This run uses the ASAP7 PDK with modified .lib files. The gates' delay, capacitance and power values were changed, so the results differ from those of the original ASAP7. The other PDK files (.lef, .gds, wire RC) are unchanged.

[config.mk]
export PLATFORM = asap7
export DESIGN_NAME = gen_layer_sequencer
export DESIGN_NICKNAME = d
export VERILOG_FILES = /design/src/rtl/gen_layer_sequencer.sv
export SDC_FILE = /design/constraint.sdc
export NUM_CORES = 1
export LEC_CHECK = 0
export BC_NLDM_LIB_FILES = /design/modified/asap7sc7p5t_AO_RVT_FF_nldm_211120.lib /design/modified/asap7sc7p5t_INVBUF_RVT_FF_nldm_220122.lib /design/modified/asap7sc7p5t_OA_RVT_FF_nldm_211120.lib /design/modified/asap7sc7p5t_SIMPLE_RVT_FF_nldm_211120.lib /design/modified/asap7sc7p5t_SEQ_RVT_FF_nldm_220123.lib
export BUFFER_PORTS_ARGS = -buffer_cell BUFx3_ASAP7_75t_R
export CAP_MARGIN = 20
export CORE_MARGIN = 1
export CORE_UTILIZATION = 35
export CORNER = BC
export DETAILED_ROUTE_END_ITERATION = 16
export GPL_TIMING_DRIVEN = 0
export PLACE_DENSITY = 0.64
export SKIP_CTS_REPAIR_TIMING = 1
export SYNTH_ARGS = -nofsm -noshare
export SYNTH_HDL_FRONTEND = slang
export SYNTH_SLANG_ARGS = --single-unit
[constraint.sdc]
# times in ps, capacitances in fF
create_clock -name clk -period 314 [get_ports clk]
set_input_delay 31.4 -clock clk [delete_from_list [all_inputs] [get_ports clk]]
set_output_delay 31.4 -clock clk [all_outputs]
set_load 2 [all_outputs]
[src/rtl/gen_layer_sequencer.sv]
// Walks the generator's layer engines in order: start pulse, wait for done, guarded by a watchdog.
// Reports run completion on a valid/ready pair; abort drains the in-flight layer before going idle.
module gen_layer_sequencer #(
    parameter int NUM_LAYERS     = 4,
    parameter int IDX_W          = 2,
    parameter int TIMEOUT_CYCLES = 70000,
    parameter int CNT_W          = 24
) (
    input  logic                  clk,
    input  logic                  rst,
    input  logic                  req,
    output logic                  req_ready,
    input  logic                  abort,
    input  logic                  clear_err,
    output logic [NUM_LAYERS-1:0] layer_start,
    input  logic [NUM_LAYERS-1:0] layer_done,
    output logic [IDX_W-1:0]      cur_layer,
    output logic                  busy,
    output logic                  out_valid,
    input  logic                  out_ready,
    output logic [CNT_W-1:0]      run_cycles,
    output logic                  error,
    output logic [IDX_W-1:0]      err_layer
);
    typedef enum logic [2:0] {S_IDLE, S_ISSUE, S_WAIT, S_HOLD, S_ERROR, S_DRAIN} state_t;

    localparam logic [CNT_W-1:0] WD_LAST  = CNT_W'(TIMEOUT_CYCLES - 1);
    localparam logic [IDX_W-1:0] LAST_IDX = IDX_W'(NUM_LAYERS - 1);

    state_t           state, state_nxt;
    logic [CNT_W-1:0] wdog, run_cnt;
    logic [IDX_W-1:0] cur, err_l;
    logic             cur_done, timeout;

    assign cur_done = layer_done[cur];
    // Fires on the edge where the watchdog would reach TIMEOUT_CYCLES-1, so the
    // layer gets exactly TIMEOUT_CYCLES cycles from its start pulse.
    assign timeout  = (wdog + CNT_W'(1)) == WD_LAST;

    always_ff @(posedge clk or posedge rst) begin
        if (rst) state <= S_IDLE;
        else     state <= state_nxt;
    end

    always_comb begin
        state_nxt = state;
        case (state)
            S_IDLE:  if (req) state_nxt = S_ISSUE;
            S_ISSUE: state_nxt = abort ? S_DRAIN : S_WAIT;
            S_WAIT: begin
                if (abort)         state_nxt = S_DRAIN;
                else if (cur_done) state_nxt = (cur == LAST_IDX) ? S_HOLD : S_ISSUE;
                else if (timeout)  state_nxt = S_ERROR;
            end
            S_HOLD:  if (abort || out_ready) state_nxt = S_IDLE;
            S_ERROR: if (abort || clear_err) state_nxt = S_IDLE;
            S_DRAIN: if (cur_done || timeout) state_nxt = S_IDLE;
            default: state_nxt = S_IDLE;
        endcase
    end

    always_ff @(posedge clk or posedge rst) begin
        if (rst) begin
            wdog    <= '0;
            run_cnt <= '0;
            cur     <= '0;
            err_l   <= '0;
        end else begin
            case (state)
                S_IDLE: if (req) begin
                    cur     <= '0;
                    run_cnt <= '0;
                end
                S_ISSUE: begin
                    wdog <= '0;
                    if (run_cnt != '1) run_cnt <= run_cnt + CNT_W'(1);
                end
                S_WAIT: begin
                    wdog <= wdog + CNT_W'(1);
                    if (run_cnt != '1) run_cnt <= run_cnt + CNT_W'(1);
                    if (state_nxt == S_ISSUE) cur   <= cur + IDX_W'(1);
                    if (state_nxt == S_ERROR) err_l <= cur;
                end
                S_DRAIN: wdog <= wdog + CNT_W'(1);
                default: ;
            endcase
        end
    end

    always_comb begin
        layer_start = '0;
        if (state == S_ISSUE) layer_start[cur] = 1'b1;
        req_ready = (state == S_IDLE);
        busy      = (state == S_ISSUE) || (state == S_WAIT) || (state == S_DRAIN);
        out_valid = (state == S_HOLD);
        error     = (state == S_ERROR);
    end

    assign cur_layer  = cur;
    assign run_cycles = run_cnt;
    assign err_layer  = err_l;
endmodule

[asap7_excerpts/config.mk]
# Excerpt of asap7/config.mk
# A value set with ?= is a default, which the design's own settings replace.
export DONT_USE_CELLS          = *x1p*_ASAP7* *xp*_ASAP7*
export DONT_USE_CELLS          += SDF* ICG*
export IO_PLACER_H             ?= M4
export IO_PLACER_V             ?= M5
export MIN_ROUTING_LAYER       ?= M2
export MIN_CLK_ROUTING_LAYER   ?= M4
export MAX_ROUTING_LAYER       ?= M7
[asap7_excerpts/tech.lef]
# Excerpt of asap7/lef/asap7_tech_1x_201209.lef
LAYER M1
  TYPE ROUTING ;
  DIRECTION VERTICAL ;
  PITCH 0.036 ;
  WIDTH 0.018 ;
END M1
LAYER M2
  TYPE ROUTING ;
  DIRECTION HORIZONTAL ;
  WIDTH 0.018 ;
  PITCH 0.045 0.036 ;
END M2
LAYER M3
  TYPE ROUTING ;
  DIRECTION VERTICAL ;
  PITCH 0.036 ;
  WIDTH 0.018 ;
END M3
LAYER M4
  TYPE ROUTING ;
  DIRECTION HORIZONTAL ;
  PITCH 0.048 ;
  WIDTH 0.024 ;
END M4
LAYER M5
  TYPE ROUTING ;
  DIRECTION VERTICAL ;
  PITCH 0.048 ;
  WIDTH 0.024 ;
END M5
LAYER M6
  TYPE ROUTING ;
  DIRECTION HORIZONTAL ;
  PITCH 0.064 ;
  WIDTH 0.032 ;
END M6
LAYER M7
  TYPE ROUTING ;
  DIRECTION VERTICAL ;
  PITCH 0.064 ;
  WIDTH 0.032 ;
  TYPE ROUTING ;
  DIRECTION VERTICAL ;
END M7
# Excerpt of asap7/lef/asap7sc7p5t_28_R_1x_220121a.lef
SITE asap7sc7p5t
  CLASS CORE ;
  SIZE 0.054 BY 0.270 ;
END asap7sc7p5t
[asap7_excerpts/setRC.tcl]
# Excerpt of asap7/setRC.tcl
# kohm/um and fF/um, for estimates until the routed wires are extracted.
set_layer_rc -layer M2 -resistance 4.62311E-02 -capacitance 1.84542E-01
set_layer_rc -layer M3 -resistance 3.63251E-02 -capacitance 1.53955E-01
set_layer_rc -layer M4 -resistance 2.03083E-02 -capacitance 1.89434E-01
set_layer_rc -layer M5 -resistance 1.93005E-02 -capacitance 1.71593E-01
set_layer_rc -layer M6 -resistance 1.18619E-02 -capacitance 1.76146E-01
set_layer_rc -layer M7 -resistance 1.25311E-02 -capacitance 1.47030E-01
set_wire_rc -signal -resistance 3.23151E-02 -capacitance 1.73323E-01
set_wire_rc -clock -resistance 5.13971E-02 -capacitance 1.44549E-01
[asap7_excerpts/modified/cells.lib]
/* modified .lib (not the original values) */
/* Excerpt of the modified library that the flow read. Cells: for some kinds of gate, the type with
   the most instances after synthesis of run 1. Some cells of the worst setup path after synthesis
   of run 1 are included. Delay tables are given for some arcs of that path, cut to the rows and
   columns near its slews and loads. Where several tables fit an arc's edges, the slowest sets its
   delay; tables that set no delay on this path are left out. The other tables are samples, cut to
   their first index points. All files have the units and conditions of the first. Everything else
   is left out. */
/* /design/modified/asap7sc7p5t_AO_RVT_FF_nldm_211120.lib (modified) */
library (asap7sc7p5t_AO_RVT_FF_nldm_211120) {
  delay_model : table_lookup;
  capacitive_load_unit (1,ff);
  leakage_power_unit : "1pW";
  time_unit : "1ps";
  voltage_unit : "1V";
  input_threshold_pct_fall : 50;
  input_threshold_pct_rise : 50;
  nom_voltage : 0.77;
  output_threshold_pct_fall : 50;
  output_threshold_pct_rise : 50;
  slew_lower_threshold_pct_fall : 10;
  slew_lower_threshold_pct_rise : 10;
  slew_upper_threshold_pct_fall : 90;
  slew_upper_threshold_pct_rise : 90;
  lu_table_template (delay_template_7x7_x1) {
    variable_1 : input_net_transition;
    variable_2 : total_output_net_capacitance;
  }
  cell (AO21x1_ASAP7_75t_R) {
    area : 0.08748;
    leakage_power () {
      value : 60.6912;
    }
    pin (Y) {
      direction : output;
      function : "(A1 * A2) + (B)";
      max_capacitance : 46.08;
      timing () {
        related_pin : "B";
        timing_sense : positive_unate;
        timing_type : combinational;
        when : "(!A1 * A2)";
        cell_rise (delay_template_7x7_x1) {
          index_1 ("10, 20, 40");
          index_2 ("0.72, 1.44");
          values ( \
            "7.92731, 9.33873", \
            "9.34871, 10.7893", \
            "11.2526, 12.6995" \
          );
        }
      }
    }
    pin (A1) {
      direction : input;
      capacitance : 0.74401;
    }
    pin (A2) {
      direction : input;
      capacitance : 0.761008;
    }
    pin (B) {
      direction : input;
      capacitance : 0.761356;
    }
  }
}
/* /design/modified/asap7sc7p5t_INVBUF_RVT_FF_nldm_220122.lib (modified) */
library (asap7sc7p5t_INVBUF_RVT_FF_nldm_211120) {
  lu_table_template (delay_template_7x7_x1) {
    variable_1 : input_net_transition;
    variable_2 : total_output_net_capacitance;
  }
  cell (BUFx2_ASAP7_75t_R) {
    area : 0.0729;
    leakage_power () {
      value : 54.7965;
    }
    pin (Y) {
      direction : output;
      function : "A";
      max_capacitance : 92.16;
    }
    pin (A) {
      direction : input;
      capacitance : 0.698221;
    }
  }
  cell (BUFx6f_ASAP7_75t_R) {
    area : 0.1458;
    pin (Y) {
      direction : output;
      function : "A";
      max_capacitance : 184.32;
      timing () {
        related_pin : "A";
        timing_sense : positive_unate;
        timing_type : combinational;
        cell_fall (delay_template_7x7_x1) {
          index_1 ("5, 10, 20");
          index_2 ("2.88, 5.76, 11.52");
          values ( \
            "7.58037, 8.64045, 10.4219", \
            "8.68731, 9.73967, 11.5343", \
            "10.6864, 11.7551, 13.5168" \
          );
        }
      }
    }
    pin (A) {
      direction : input;
      capacitance : 1.61312;
    }
  }
  cell (INVx1_ASAP7_75t_R) {
    area : 0.04374;
    leakage_power () {
      value : 18.2651;
    }
    pin (Y) {
      direction : output;
      function : "!A";
      max_capacitance : 46.08;
      timing () {
        related_pin : "A";
        timing_sense : negative_unate;
        timing_type : combinational;
        cell_rise (delay_template_7x7_x1) {
          index_1 ("5, 10, 20");
          index_2 ("0.72, 1.44, 2.88");
          values ( \
            "4.73622, 6.5371, 10.0635", \
            "6.08402, 8.07062, 11.5811", \
            "7.99143, 10.6302, 14.7884" \
          );
        }
      }
    }
    pin (A) {
      direction : input;
      capacitance : 1.00506;
    }
  }
}
/* /design/modified/asap7sc7p5t_OA_RVT_FF_nldm_211120.lib (modified) */
library (asap7sc7p5t_OA_RVT_FF_nldm_211120) {
  lu_table_template (delay_template_7x7_x1) {
    variable_1 : input_net_transition;
    variable_2 : total_output_net_capacitance;
  }
  power_lut_template (power_template_7x7_x1) {
    variable_1 : input_transition_time;
    variable_2 : total_output_net_capacitance;
  }
  cell (OAI21x1_ASAP7_75t_R) {
    area : 0.11664;
    leakage_power () {
      value : 67.7652;
    }
    pin (Y) {
      direction : output;
      function : "(!A1 * !A2) + (!B)";
      max_capacitance : 46.08;
      timing () {
        related_pin : "A1";
        timing_sense : negative_unate;
        timing_type : combinational;
        cell_rise (delay_template_7x7_x1) {
          index_1 ("5, 10");
          index_2 ("0.72, 1.44");
          values ( \
            "6.02304, 7.53663", \
            "7.21232, 8.70217" \
          );
        }
      }
      internal_power () {
        related_pin : "B";
        when : "(!A1 * A2)";
        rise_power (power_template_7x7_x1) {
          index_1 ("5, 10");
          index_2 ("0.72, 1.44, 2.88");
          values ( \
            "0.591797, 0.60324, 0.619155", \
            "0.578087, 0.584992, 0.599582" \
          );
        }
      }
    }
    pin (A1) {
      direction : input;
      capacitance : 1.67293;
    }
    pin (A2) {
      direction : input;
      capacitance : 1.45654;
    }
    pin (B) {
      direction : input;
      capacitance : 1.8615;
    }
  }
}
/* /design/modified/asap7sc7p5t_SIMPLE_RVT_FF_nldm_211120.lib (modified) */
library (asap7sc7p5t_SIMPLE_RVT_FF_nldm_250407) {
  lu_table_template (delay_template_7x7) {
    variable_1 : input_net_transition;
    variable_2 : total_output_net_capacitance;
  }
  power_lut_template (power_template_7x7) {
    variable_1 : input_transition_time;
    variable_2 : total_output_net_capacitance;
  }
  cell (AND3x1_ASAP7_75t_R) {
    area : 0.08748;
    cell_leakage_power : 56.7444;
    leakage_power () {
      value : 56.7444;
    }
    pin (Y) {
      direction : output;
      function : "(A * B * C)";
      max_capacitance : 46.08;
    }
    pin (A) {
      direction : input;
      capacitance : 0.999583;
    }
    pin (B) {
      direction : input;
      capacitance : 0.937044;
    }
    pin (C) {
      direction : input;
      capacitance : 0.987488;
    }
  }
  cell (AND4x1_ASAP7_75t_R) {
    area : 0.10206;
    pin (Y) {
      direction : output;
      function : "(A * B * C * D)";
      max_capacitance : 46.08;
      timing () {
        related_pin : "C";
        timing_sense : positive_unate;
        timing_type : combinational;
        cell_rise (delay_template_7x7) {
          index_1 ("10, 20, 40");
          index_2 ("0.72, 1.44, 2.88");
          values ( \
            "24.8372, 28.1008, 33.5627", \
            "26.4605, 29.7158, 35.1736", \
            "28.9449, 32.3047, 37.8845" \
          );
        }
      }
    }
    pin (A) {
      direction : input;
      capacitance : 1.00611;
    }
    pin (B) {
      direction : input;
      capacitance : 0.939204;
    }
    pin (C) {
      direction : input;
      capacitance : 0.93653;
    }
    pin (D) {
      direction : input;
      capacitance : 0.963986;
    }
  }
  cell (NAND2x1_ASAP7_75t_R) {
    area : 0.08748;
    cell_leakage_power : 59.1485;
    leakage_power () {
      value : 59.1485;
    }
    pin (Y) {
      direction : output;
      function : "(!A) + (!B)";
      max_capacitance : 46.08;
      timing () {
        related_pin : "A";
        timing_sense : negative_unate;
        timing_type : combinational;
        cell_rise (delay_template_7x7) {
          index_1 ("5, 10");
          index_2 ("0.72, 1.44, 2.88");
          values ( \
            "6.35905, 8.0009, 11.1924", \
            "7.70306, 9.35472, 12.568" \
          );
        }
      }
    }
    pin (A) {
      direction : input;
      capacitance : 1.07898;
    }
    pin (B) {
      direction : input;
      capacitance : 1.08055;
    }
  }
  cell (NOR2x1_ASAP7_75t_R) {
    area : 0.08748;
    cell_leakage_power : 22.9365;
    leakage_power () {
      value : 22.9365;
    }
    pin (Y) {
      direction : output;
      function : "(!A * !B)";
      max_capacitance : 46.08;
      timing () {
        related_pin : "A";
        timing_sense : negative_unate;
        timing_type : combinational;
        cell_rise (delay_template_7x7) {
          index_1 ("5, 10");
          index_2 ("0.72, 1.44, 2.88");
          values ( \
            "8.16867, 10.443, 14.8912", \
            "9.63594, 11.9828, 16.4533" \
          );
        }
      }
    }
    pin (A) {
      direction : input;
      capacitance : 1.18749;
    }
    pin (B) {
      direction : input;
      capacitance : 1.20357;
    }
  }
  cell (OR3x1_ASAP7_75t_R) {
    area : 0.08748;
    cell_leakage_power : 65.526;
    leakage_power () {
      value : 65.526;
    }
    pin (Y) {
      direction : output;
      function : "(A) + (B) + (C)";
      max_capacitance : 46.08;
      internal_power () {
        related_pin : "C";
        rise_power (power_template_7x7) {
          index_1 ("5, 10");
          index_2 ("0.72, 1.44, 2.88");
          values ( \
            "0.366617, 0.378615, 0.388462", \
            "0.357491, 0.367031, 0.37833" \
          );
        }
      }
    }
    pin (A) {
      direction : input;
      capacitance : 0.666769;
    }
    pin (B) {
      direction : input;
      capacitance : 0.625451;
    }
    pin (C) {
      direction : input;
      capacitance : 0.659193;
    }
  }
  cell (OR4x1_ASAP7_75t_R) {
    area : 0.10206;
    pin (Y) {
      direction : output;
      function : "(A) + (B) + (C) + (D)";
      max_capacitance : 46.08;
      timing () {
        related_pin : "B";
        timing_sense : positive_unate;
        timing_type : combinational;
        cell_fall (delay_template_7x7) {
          index_1 ("5, 10");
          index_2 ("0.72, 1.44");
          values ( \
            "15.9041, 17.8358", \
            "16.5395, 18.4661" \
          );
        }
      }
    }
    pin (A) {
      direction : input;
      capacitance : 0.670069;
    }
    pin (B) {
      direction : input;
      capacitance : 0.625918;
    }
    pin (C) {
      direction : input;
      capacitance : 0.624581;
    }
    pin (D) {
      direction : input;
      capacitance : 0.643052;
    }
  }
  cell (TIEHIx1_ASAP7_75t_R) {
    area : 0.04374;
    cell_leakage_power : 0.588095;
    leakage_power () {
      value : 0.588095;
    }
    pin (H) {
      direction : output;
      function : "1";
    }
  }
  cell (XNOR2x2_ASAP7_75t_R) {
    area : 0.16038;
    cell_leakage_power : 132.754;
    leakage_power () {
      value : 132.754;
    }
    pin (Y) {
      direction : output;
      function : "(A * B) + (!A * !B)";
      max_capacitance : 92.16;
      timing () {
        related_pin : "A";
        timing_sense : non_unate;
        timing_type : combinational;
        cell_rise (delay_template_7x7) {
          index_1 ("5, 10");
          index_2 ("1.44, 2.88");
          values ( \
            "16.7956, 18.6322", \
            "17.7315, 19.5724" \
          );
        }
      }
    }
    pin (A) {
      direction : input;
      capacitance : 1.62336;
    }
    pin (B) {
      direction : input;
      capacitance : 1.52151;
    }
  }
}
/* /design/modified/asap7sc7p5t_SEQ_RVT_FF_nldm_220123.lib (modified) */
library (asap7sc7p5t_SEQ_RVT_FF_nldm_220123) {
  lu_table_template (delay_template_7x7) {
    variable_1 : input_net_transition;
    variable_2 : total_output_net_capacitance;
  }
  power_lut_template (passive_power_template_7x1) {
    variable_1 : input_transition_time;
  }
  cell (DFFASRHQNx1_ASAP7_75t_R) {
    area : 0.37908;
    leakage_power () {
      value : 116.309;
    }
    pin (QN) {
      direction : output;
      function : "IQN";
      max_capacitance : 46.08;
      timing () {
        related_pin : "CLK";
        timing_sense : non_unate;
        timing_type : rising_edge;
        cell_fall (delay_template_7x7) {
          index_1 ("5, 10");
          index_2 ("2.88, 5.76");
          values ( \
            "37.4053, 45.1119", \
            "38.6356, 46.3399" \
          );
        }
      }
    }
    pin (CLK) {
      direction : input;
      capacitance : 0.588688;
      internal_power () {
        when : "(!D * !RESETN * !SETN * !QN)";
        rise_power (passive_power_template_7x1) {
          index_1 ("5, 10");
          values ( \
            "0.598755, 0.590091" \
          );
        }
      }
    }
    pin (D) {
      direction : input;
      capacitance : 0.729412;
    }
    pin (RESETN) {
      direction : input;
      capacitance : 0.939404;
    }
    pin (SETN) {
      direction : input;
      capacitance : 1.36242;
    }
    ff (IQN,IQNN) {
      clear : "!SETN";
      clocked_on : "CLK";
      next_state : "!D";
      preset : "!RESETN";
    }
  }
}
The following results are with the modified .lib, not the original.
# The excerpt's cells in the synthesized netlist of run 1
# cell_type count area_um2
set synth_cell_usage {}
lappend synth_cell_usage {DFFASRHQNx1 55 20.849}
lappend synth_cell_usage {INVx1 55 2.406}
lappend synth_cell_usage {OR3x1 29 2.537}
lappend synth_cell_usage {AO21x1 28 2.449}
lappend synth_cell_usage {OAI21x1 25 2.916}
lappend synth_cell_usage {AND3x1 23 2.012}
lappend synth_cell_usage {NAND2x1 19 1.662}
lappend synth_cell_usage {BUFx2 13 0.948}
lappend synth_cell_usage {OR4x1 12 1.225}
lappend synth_cell_usage {NOR2x1 11 0.962}
lappend synth_cell_usage {XNOR2x2 7 1.123}
lappend synth_cell_usage {BUFx6f 4 0.583}
lappend synth_cell_usage {AND4x1 3 0.306}
lappend synth_cell_usage {TIEHIx1 1 0.044}
lappend synth_cell_usage {{other types (25)} 90 10.629}
lappend synth_cell_usage {total 375 50.651}

# Worst setup path after synthesis of run 1, arc by arc
# No wires, ideal clock.
dict set report synth_launch {
  path_type {flip-flop to flip-flop}
  launch_clk_at_ps 0.0
}
# cell_type pins edges input_slew_ps load_fF arc_delay_ps t_out_ps
set synth_path_arcs {}
lappend synth_path_arcs {DFFASRHQNx1 {CLK -> QN} {rise -> fall} 0.0 4.61 40.8 40.8}
lappend synth_path_arcs {OR4x2 {B -> Y} {fall -> fall} 28.0 4.76 27.8 68.6}
lappend synth_path_arcs {BUFx6f {A -> Y} {fall -> fall} 14.0 9.08 11.6 80.1}
lappend synth_path_arcs {OR3x1 {A -> Y} {fall -> fall} 7.3 1.61 14.5 94.6}
lappend synth_path_arcs {BUFx6f {A -> Y} {fall -> fall} 8.7 8.69 10.4 105.0}
lappend synth_path_arcs {OR4x1 {B -> Y} {fall -> fall} 7.0 0.70 16.1 121.1}
lappend synth_path_arcs {BUFx2 {A -> Y} {fall -> fall} 6.6 6.20 13.3 134.4}
lappend synth_path_arcs {AO21x1 {A1 -> Y} {fall -> fall} 11.9 2.31 13.9 148.3}
lappend synth_path_arcs {AND5x1 {D -> Y} {fall -> fall} 10.1 1.31 22.1 170.4}
lappend synth_path_arcs {AOI21x1 {A2 -> Y} {fall -> rise} 11.0 3.84 11.4 181.8}
lappend synth_path_arcs {AND4x1 {C -> Y} {rise -> rise} 18.5 0.75 26.4 208.2}
lappend synth_path_arcs {AO21x1 {B -> Y} {rise -> rise} 12.1 0.73 8.2 216.4}
dict set report synth_path_end {
  arrival_time_ps 216.4
  t_required_ps 302.3
  setup_slack_ps 85.9
}

The following results are with the modified .lib, not the original.
==> results of run 1 <==
-- cell families (layout without fill, tap and decap cells) --
kind of cell,count (synthesis),in the layout
XOR/XNOR,8,8
other,1,55
buffers and inverters,74,127
flip-flops,55,55
AO/OA/AOI/OAI,95,95
AND/OR/NAND/NOR,142,142
-- Yosys cell counts, drive strengths merged (2+ instances only) --
cell type   n
AND3       25
DFFASRHQN  55
OR5         9
OA211       6
INV        56
OA21       16
OR2        10
XNOR2       7
OAI21      25
NOR2       11
AOI211      3
AND5        3
AO21       28
OR4        13
AOI21       7
OAI22       2
NOR3        3
AND4        3
AND2       16
OR3        30
BUF        18
AO32        3
NAND2      19
-- report_power, final --
part	internal, mW	total [mW]	switching, mW
logic	0.280	0.636	0.355
registers	0.379	0.411	0.0316
clock network	0.0514	0.157	0.105
total	0.711	1.20	0.492
-- cell type report --
type / count / area share
Multi-Input combinational cell: 245 / 0.424
Sequential cell: 55 / 0.345
Timing Repair Buffer: 45 / 0.0689
Tap cell: 88 / 0.0424
Inverter: 56 / 0.0410
Tie cell: 55 / 0.0398
Buffer: 18 / 0.0267
Clock buffer: 5 / 0.00843
Clock inverter: 3 / 0.00386
-- stage by stage --
stage	hold slack, ps	cell area, um2	setup WS, ps	std cells	utilization
floorplan	31.0	53.0	85.9	429	-
CTS	10.7	60.5	70.3	570	0.425
global placement	32.5	59.4	73.9	561	0.417
finish	9.05	60.5	69.5	570	0.425
detailed placement	33.2	59.8	72.9	562	0.420
global route	9.47	60.5	57.7	570	0.425
-- per-layer routing --
layer / track usage / wire [um] / up-vias
M3: 0.133 / 508 / 166
M5: 0.0161 / 26 / 0
M6: 0 / 0 / 0
M7: 0 / 0 / -
M1: - / - / 1449
M4: 0.0167 / 72 / 27
M2: 0.145 / 398 / 2080
-- state kept, by name, indices dropped and copies added, names as in the netlist --
signal      cells
err_layer       2
wdog           24
cur_layer       2
state           3
run_cycles     24
-- worst reg2reg max path, stage by stage, from the launching register on --
cell and delay, ps:
DFFASRHQNx1 33, BUFx2 16, INVx1 17, AND3x4 32, NOR2x1 32, INVx2 34, NAND2x1 19, BUFx2 24
OR4x1 23, AOI21x1 6
-- final timing paths --
check / slack, ps / startpoint / to
min in group clk: 24 / clear_err / state[2]
hold reg to reg: 34 / wdog[21] / wdog[21]
setup / recovery: 70 / state[1] / wdog[18]
hold / removal: 9 / rst / run_cycles[7]
setup reg to reg: 70 / state[1] / wdog[18]
max in group asynchronous: 253 / rst / wdog[21]
==> metrics.txt, run 1 <==
overall power 1.20 mW; routability cong. 0.532; cell taking the most area after synthesis DFFASRHQNx1; Synth Area per Inst 0.135 um2; CTS Buffer Depth 2; Buffers on Ports 44; critical path launch point type flop; HPWL Detailed 762 um; Setup violations, final 0; footprint of the multi-input gates 25.7 um2; average wire per standard cell 1.76 um; synthesized flop and latch total 55; first-pass GRT wire length 1670 um; Worst EP required 334 ps; adder-cell area share of the yosys netlist 0; Initial Util 0.356; power per cell area 19,900 nW/um2; Clk pin slew, worst setup/hold paths 20 ps; largest family of logic cells by synthesized area simple AND/OR/NAND/NOR gates; RSZ-0062 raised after global routing no; final hold vios 0; worst slew pin tran 71.9 ps; Die X-Extent 14.0 um; Critical Path, Cell by Cell BUFx2 > INVx1 > AND3x4 > NOR2x1 > INVx2 > NAND2x1 > BUFx2 > OR4x1 > AOI21x1; leading cell types in the layout, fill and taps excluded DFFASRHQNx1 (55), TIEHIx1 (55), INVx1 (54); Mapped Cells 375; reg2reg path depth 9; area grow syn2layout 19.5%; Core ar. 142 um2; Post-synth ARST share 1.00; compound-cell area share of the yosys netlist 0.208; detailed-route via count 3,722; Ports 46; min Tclk post-route 244 ps; Synth area leaders DFFASRHQNx1 (41%), OAI21x1 (5.8%), OR3x1 (5.0%); Buf/Inv on CP 4; cell count along the critical path 9; Num Clock Sinks 55; sequential element share of the synthesized area 0.412; Root Buffer BUFx4; area share of and/or/nand/nor cells after synthesis 0.273; final cycle utilization of the critical path 0.779; Setup Skew 4.15 ps; Slowest cell on crit path DFFASRHQNx1; Iteration-0 DRC Markers 74; ys flop type DFFASRHQNx1; XOR/XNOR Fraction of Synth Area 0.0253; TNS Setup 0 ps; Diodes inserted 0; DRT Wirelength 1010 um; Routed Antenna Nets 0; Rows 44; CP endpoint kind flop; slowest stage delay, CP 33 ps; critical path's most frequent cell BUFx2; synth warn 1; Die H 14.0 um; fillers 731; GRT overflow 0; Peak VDD IR 4.11 mV; Unique masters post-synth 39; Pre-antenna DRT Iters 4; DIE AREA 197 um2; Leak Pwr 22.5 nW; maxcap violations 0; WP data arrival 265 ps; mapped cell area 50.7 um2; GRT Overall Usage 0.0641; fin nets 491; share of layout cells above drive strength 1 0.284; CTS tree done; total CTS buffers 5; Slew Limit Fails 0; Skew-Pair Late Insertion Delay 32 ps; Fmax 4.09 GHz; FF+latch area 20.8 um2; vias in the first global route 3,533; CP Class flop to flop; worst-path maximum fanout 10; Top Family by Delay on Critical Path simple AND/OR/NAND/NOR gates; vias per cell 6.53; DRC viols 0; Synth top area share 0.412; HP Class input pin to async pin; status finished, final reports clean; Slew HR 0.775; pin count of the biggest net entering global routing 39; CTS H-tree lvls 2
Power figures use the tool's default switching activity.
==> inputs of run 2 (changes only) <==
Settings changed: PLACE_DENSITY 0.64 to 0.66.
Clock period 314 ps to 220 ps, I/O delays scaled along.
The following results are with the modified .lib, not the original.
==> run 2 against run 1 <==
The run now ends with negative setup slack unresolved. Critical endpoint is now cur_layer[0]. Count of clock-buffer cells in the layout unchanged. Highest routed layer unchanged. Hold slack got worse by 4.8 ps. Clock skew decreased by 1.1 ps. Clock power increased by 46%. Routed wire length increased by 3.7%.
==> metrics.txt, run 2 (synthesis results as in run 1) <==
post-placement cell count 562; Ports 46; CP endpoint kind flop; Fmax 4.43 GHz; RSZ-0062 raised after global routing yes; final hold vios 0; critical path launch point type flop; Num Clock Sinks 55; DIE AREA 197 um2; GRT Overall Usage 0.0643; routability cong. 0.552; final setup margin -5.54 ps; pin count of the biggest net entering global routing 38; final cycle utilization of the critical path 1.03; vias per cell 6.57; worst-path maximum fanout 9; Peak VDD IR 6.03 mV; power per cell area 28,800 nW/um2; CTS tree done; FF+latch area 20.8 um2; Die X-Extent 14.0 um; maxcap violations 0; overall power 1.82 mW; HP Class input pin to async pin; share of layout cells above drive strength 1 0.331; leading cell types in the layout, fill and taps excluded BUFx3 (71), DFFASRHQNx1 (55), TIEHIx1 (55); vias in the first global route 3,551; area grow syn2layout 24.5%; Pre-antenna DRT Iters 4; status finished with violations; CTS H-tree lvls 2; Non-Filler Instances 596; Skew-Pair Late Insertion Delay 32 ps; average wire per standard cell 1.75 um; Rows 44; Slew Limit Fails 0; footprint of the multi-input gates 25.8 um2; fillers 732; WP data arrival 246 ps; Core ar. 142 um2; CP Class flop to flop; Slew HR 0.762; DRT Wirelength 1040 um; most common cell after layout, fill and taps aside BUFx3; total CTS buffers 5; min Tclk post-route 226 ps; Leak Pwr 24.8 nW; Setup violations, final 3; Core Util, Final 0.443; Worst EP required 240 ps; Diodes inserted 0; violated checks negative setup slack; Initial Util 0.356; detailed-route via count 3,913; Buffers on Ports 44; Clk pin slew, worst setup/hold paths 17 ps; worst slew pin tran 76.1 ps; Iteration-0 DRC Markers 65; GRT overflow 0; Die H 14.0 um; DRC viols 0; first-pass GRT wire length 1660 um; fin nets 517; Setup Skew 3.08 ps; Routed Antenna Nets 0; Root Buffer BUFx4; CTS Buffer Depth 2; HPWL Detailed 775 um
[run 2: worst paths after layout]
check                               from  cells past startpoint  slack [ps]            to
worst min register to register  wdog[21]                      1          34      wdog[21]
max in group asynchronous            rst                      3         174  cur_layer[0]
worst max-delay path             wdog[0]                     12          -6  cur_layer[0]
worst min-delay path                 rst                      2           4      wdog[15]
worst max register to register   wdog[0]                     12          -6  cur_layer[0]
min in group clk                   abort                      4          14      state[0]
[run 2: routing by layer]
metal,vias up,routed length (um),global-route usage
M1,1501,-,-
M2,2175,370,0.135
M3,202,558,0.139
M4,35,88,0.0207
M5,0,25,0.0151
M6,0,0,0
M7,-,0,0
[run 2: worst max-delay path, stage by stage, from the launching register on]
cell and delay (ps):
DFFASRHQNx1 36, BUFx6f 10, OR4x2 21, BUFx6f 9, OR3x1 14, BUFx6f 10
OR4x1 17, BUFx3 11, AO21x2 14, AND5x1 21, AOI21x1 12, AND4x1 26
AO21x1 8
[run 2: through the flow]
step	instance area (um2)	setup TNS [ps]	hold WS, ps	worst slack (ps)
floorplan	53.0	-6.03	31.0	-2.14
global placement	59.4	-285	32.9	-21.2
detailed placement	59.8	-304	33.6	-22.3
CTS	60.5	-376	5.49	-25.2
global route	63.1	-28.4	5.51	-9.79
finish	63.1	-13.3	4.20	-5.54
[run 2: final cells by class]
class	count	area share
Multi-Input combinational cell	245	0.409
Sequential cell	55	0.331
Timing Repair Buffer	71	0.104
Tap cell	88	0.0407
Inverter	56	0.0395
Tie cell	55	0.0382
Buffer	18	0.0261
Clock buffer	5	0.00809
Clock inverter	3	0.00393
[run 2: where the power goes]
| part | internal, mW | total, mW | leakage (nW) | switching, mW |
|---|---|---|---|---|
| Sequential | 0.542 | 0.584 | 3.43 | 0.0426 |
| Clock | 0.0742 | 0.229 | 0.340 | 0.154 |
| Combinational | 0.472 | 1.00 | 21.0 | 0.531 |
==> inputs of run 3 (changes only) <==
==> constraint.sdc (replaced) <==
# times in ps, capacitances in fF
create_clock -name clk -period 220 [get_ports clk]
set_input_delay 44 -clock clk [delete_from_list [all_inputs] [get_ports clk]]
set_output_delay 44 -clock clk [all_outputs]
set_load 2 [all_outputs]
The following results are with the modified .lib, not the original.
==> run 3 against run 2 <==
The flow still finishes with violations (negative setup slack). Routed wire length barely moved. Non-clock buffer count stayed put. Via count down 0.59%. Die area stayed put. Critical path depth did not move. Largest cell class unchanged.
==> metrics.txt, run 3 (synthesis results as in run 1) <==
status finished with violations; violated checks negative setup slack; Top Family by Delay on Critical Path simple AND/OR/NAND/NOR gates; Iteration-0 DRC Markers 48; final cycle utilization of the critical path 1.02; Area after DPL 59.8 um2; RSZ-0062 raised after global routing yes; DIE AREA 197 um2; post-place setup slack -22.3 ps; Slew HR 0.762; vias per cell 6.53; Non-Filler Instances 596; reg2reg path depth 12; vias in the first global route 3,551; CP Class flop to flop; Slew Limit Fails 0; Setup Skew 3.08 ps; Ports 46; Reg-to-Reg End cur_layer[0]; CTS Buffer Depth 2; Setup violations, final 3; critical path launch point type flop; overall power 1.83 mW; flop2flop setup slack -5 ps; Pre-antenna DRT Iters 4; power per cell area 28,900 nW/um2; WP data arrival 245 ps; most common cell after layout, fill and taps aside BUFx3; average wire per standard cell 1.75 um; final setup margin -4.88 ps; total CTS buffers 5; post-placement cell count 562; Root Buffer BUFx4; share of layout cells above drive strength 1 0.335; pin count of the biggest net entering global routing 38; Diodes inserted 0; Critical Path, Cell by Cell BUFx6f > OR4x2 > BUFx6f > OR3x1 > BUFx6f > OR4x1 > BUFx3 > AO21x2 > AND5x1 > AOI21x1 > AND4x1 > AO21x1; Fmax 4.45 GHz; Core ar. 142 um2; Peak VDD IR 6.45 mV; min Tclk post-route 225 ps; routability cong. 0.552; worst slew pin tran 76.0 ps; CTS H-tree lvls 2; CP endpoint kind flop; Initial Util 0.356; DRT Wirelength 1040 um; fin nets 517; GRT Overall Usage 0.0643; DRC viols 0; HPWL Detailed 775 um; Slowest cell on crit path DFFASRHQNx1; Rows 44; detailed-route via count 3,890; final hold vios 0; Die H 14.0 um; slowest stage delay, CP 36 ps; critical path's most frequent cell BUFx6f; worst-path maximum fanout 9; Design Area, Final 63.2 um2; HP Class input pin to async pin; area grow syn2layout 24.7%; Routed Antenna Nets 0; Num Clock Sinks 55; Skew-Pair Late Insertion Delay 32 ps; maxcap violations 0; first-pass GRT wire length 1660 um; CTS tree done; FF-to-FF Start wdog[0]; Buffers on Ports 44; Leak Pwr 24.9 nW; GRT overflow 0; Clk pin slew, worst setup/hold paths 17 ps; Buf/Inv on CP 4; leading cell types in the layout, fill and taps excluded BUFx3 (70), DFFASRHQNx1 (55), TIEHIx1 (55); Die X-Extent 14.0 um; Worst EP required 240 ps
## run 3: changes by cell type in the layout (fill, tap and decap cells not counted)
cell / before / now
AND3x1: 23 / 22
AND3x2: 0 / 1
INVx1: 53 / 52
BUFx6f: 6 / 7
BUFx3: 71 / 70
INVx3: 1 / 2
## run 3: worst reg2reg max path: cells and delay by family, from the launching register on
kind                   cells  stage delay, ps
buffers and inverters      4              41
and+or+nand+nor            5             102
AOI/OAI and AO/OA          3              35
DFF                        1              36
## run 3: how the worst max path moves through the flow
| stage | depth (start not counted) | slack, ps | startpoint | to |
|---|---|---|---|---|
| finish | 12 | -5 | wdog[0] | cur_layer[0] |
| global route | 9 | -10 | wdog[8] | err_layer[0] |
| CTS | 6 | -30 | state[1] | busy |
| detailed placement | 9 | -22 | state[1] | wdog[18] |
| global placement | 9 | -21 | state[1] | wdog[18] |
| floorplan | 11 | -2 | wdog[1] | err_layer[0] |
## run 3: layer usage
layer / global-route usage / routed length [um] / vias up
M1: - / - / 1501
M2: 0.135 / 368 / 2168
M3: 0.139 / 559 / 183
M4: 0.0207 / 89 / 38
M5: 0.0151 / 25 / 0
M6: 0 / 0 / 0
M7: 0 / 0 / -
## run 3: where the power goes
group          total, mW  switching [mW]  internal (mW)
Combinational       1.01           0.533          0.480
Clock              0.229           0.154         0.0742
Sequential         0.585          0.0429          0.542
## run 3: cell type report
| cell class | count | area, um2 |
|---|---|---|
| plain buffers | 18 | 1.65 |
| clock buffers | 5 | 0.510 |
| clock inverters | 3 | 0.248 |
| fillers | 729 | 79.3 |
| inverters | 56 | 2.52 |
| multi-input cells | 245 | 25.8 |
| flip-flops and latches | 55 | 20.8 |
| well taps | 88 | 2.57 |
| tie cells | 55 | 2.41 |
| repair buffers | 71 | 6.62 |
## run 3: per-stage QoR
| step | utilization | setup TNS [ps] | hold WS (ps) |
|---|---|---|---|
| after global routing | 0.443 | -28.3 | 27.5 |
| after detailed placement | 0.420 | -306 | 33.6 |
| final | 0.443 | -13.1 | 26.1 |
| after global placement | 0.417 | -286 | 32.9 |
| after floorplan | - | -6.03 | 31.0 |
| after CTS | 0.425 | -398 | 27.5 |
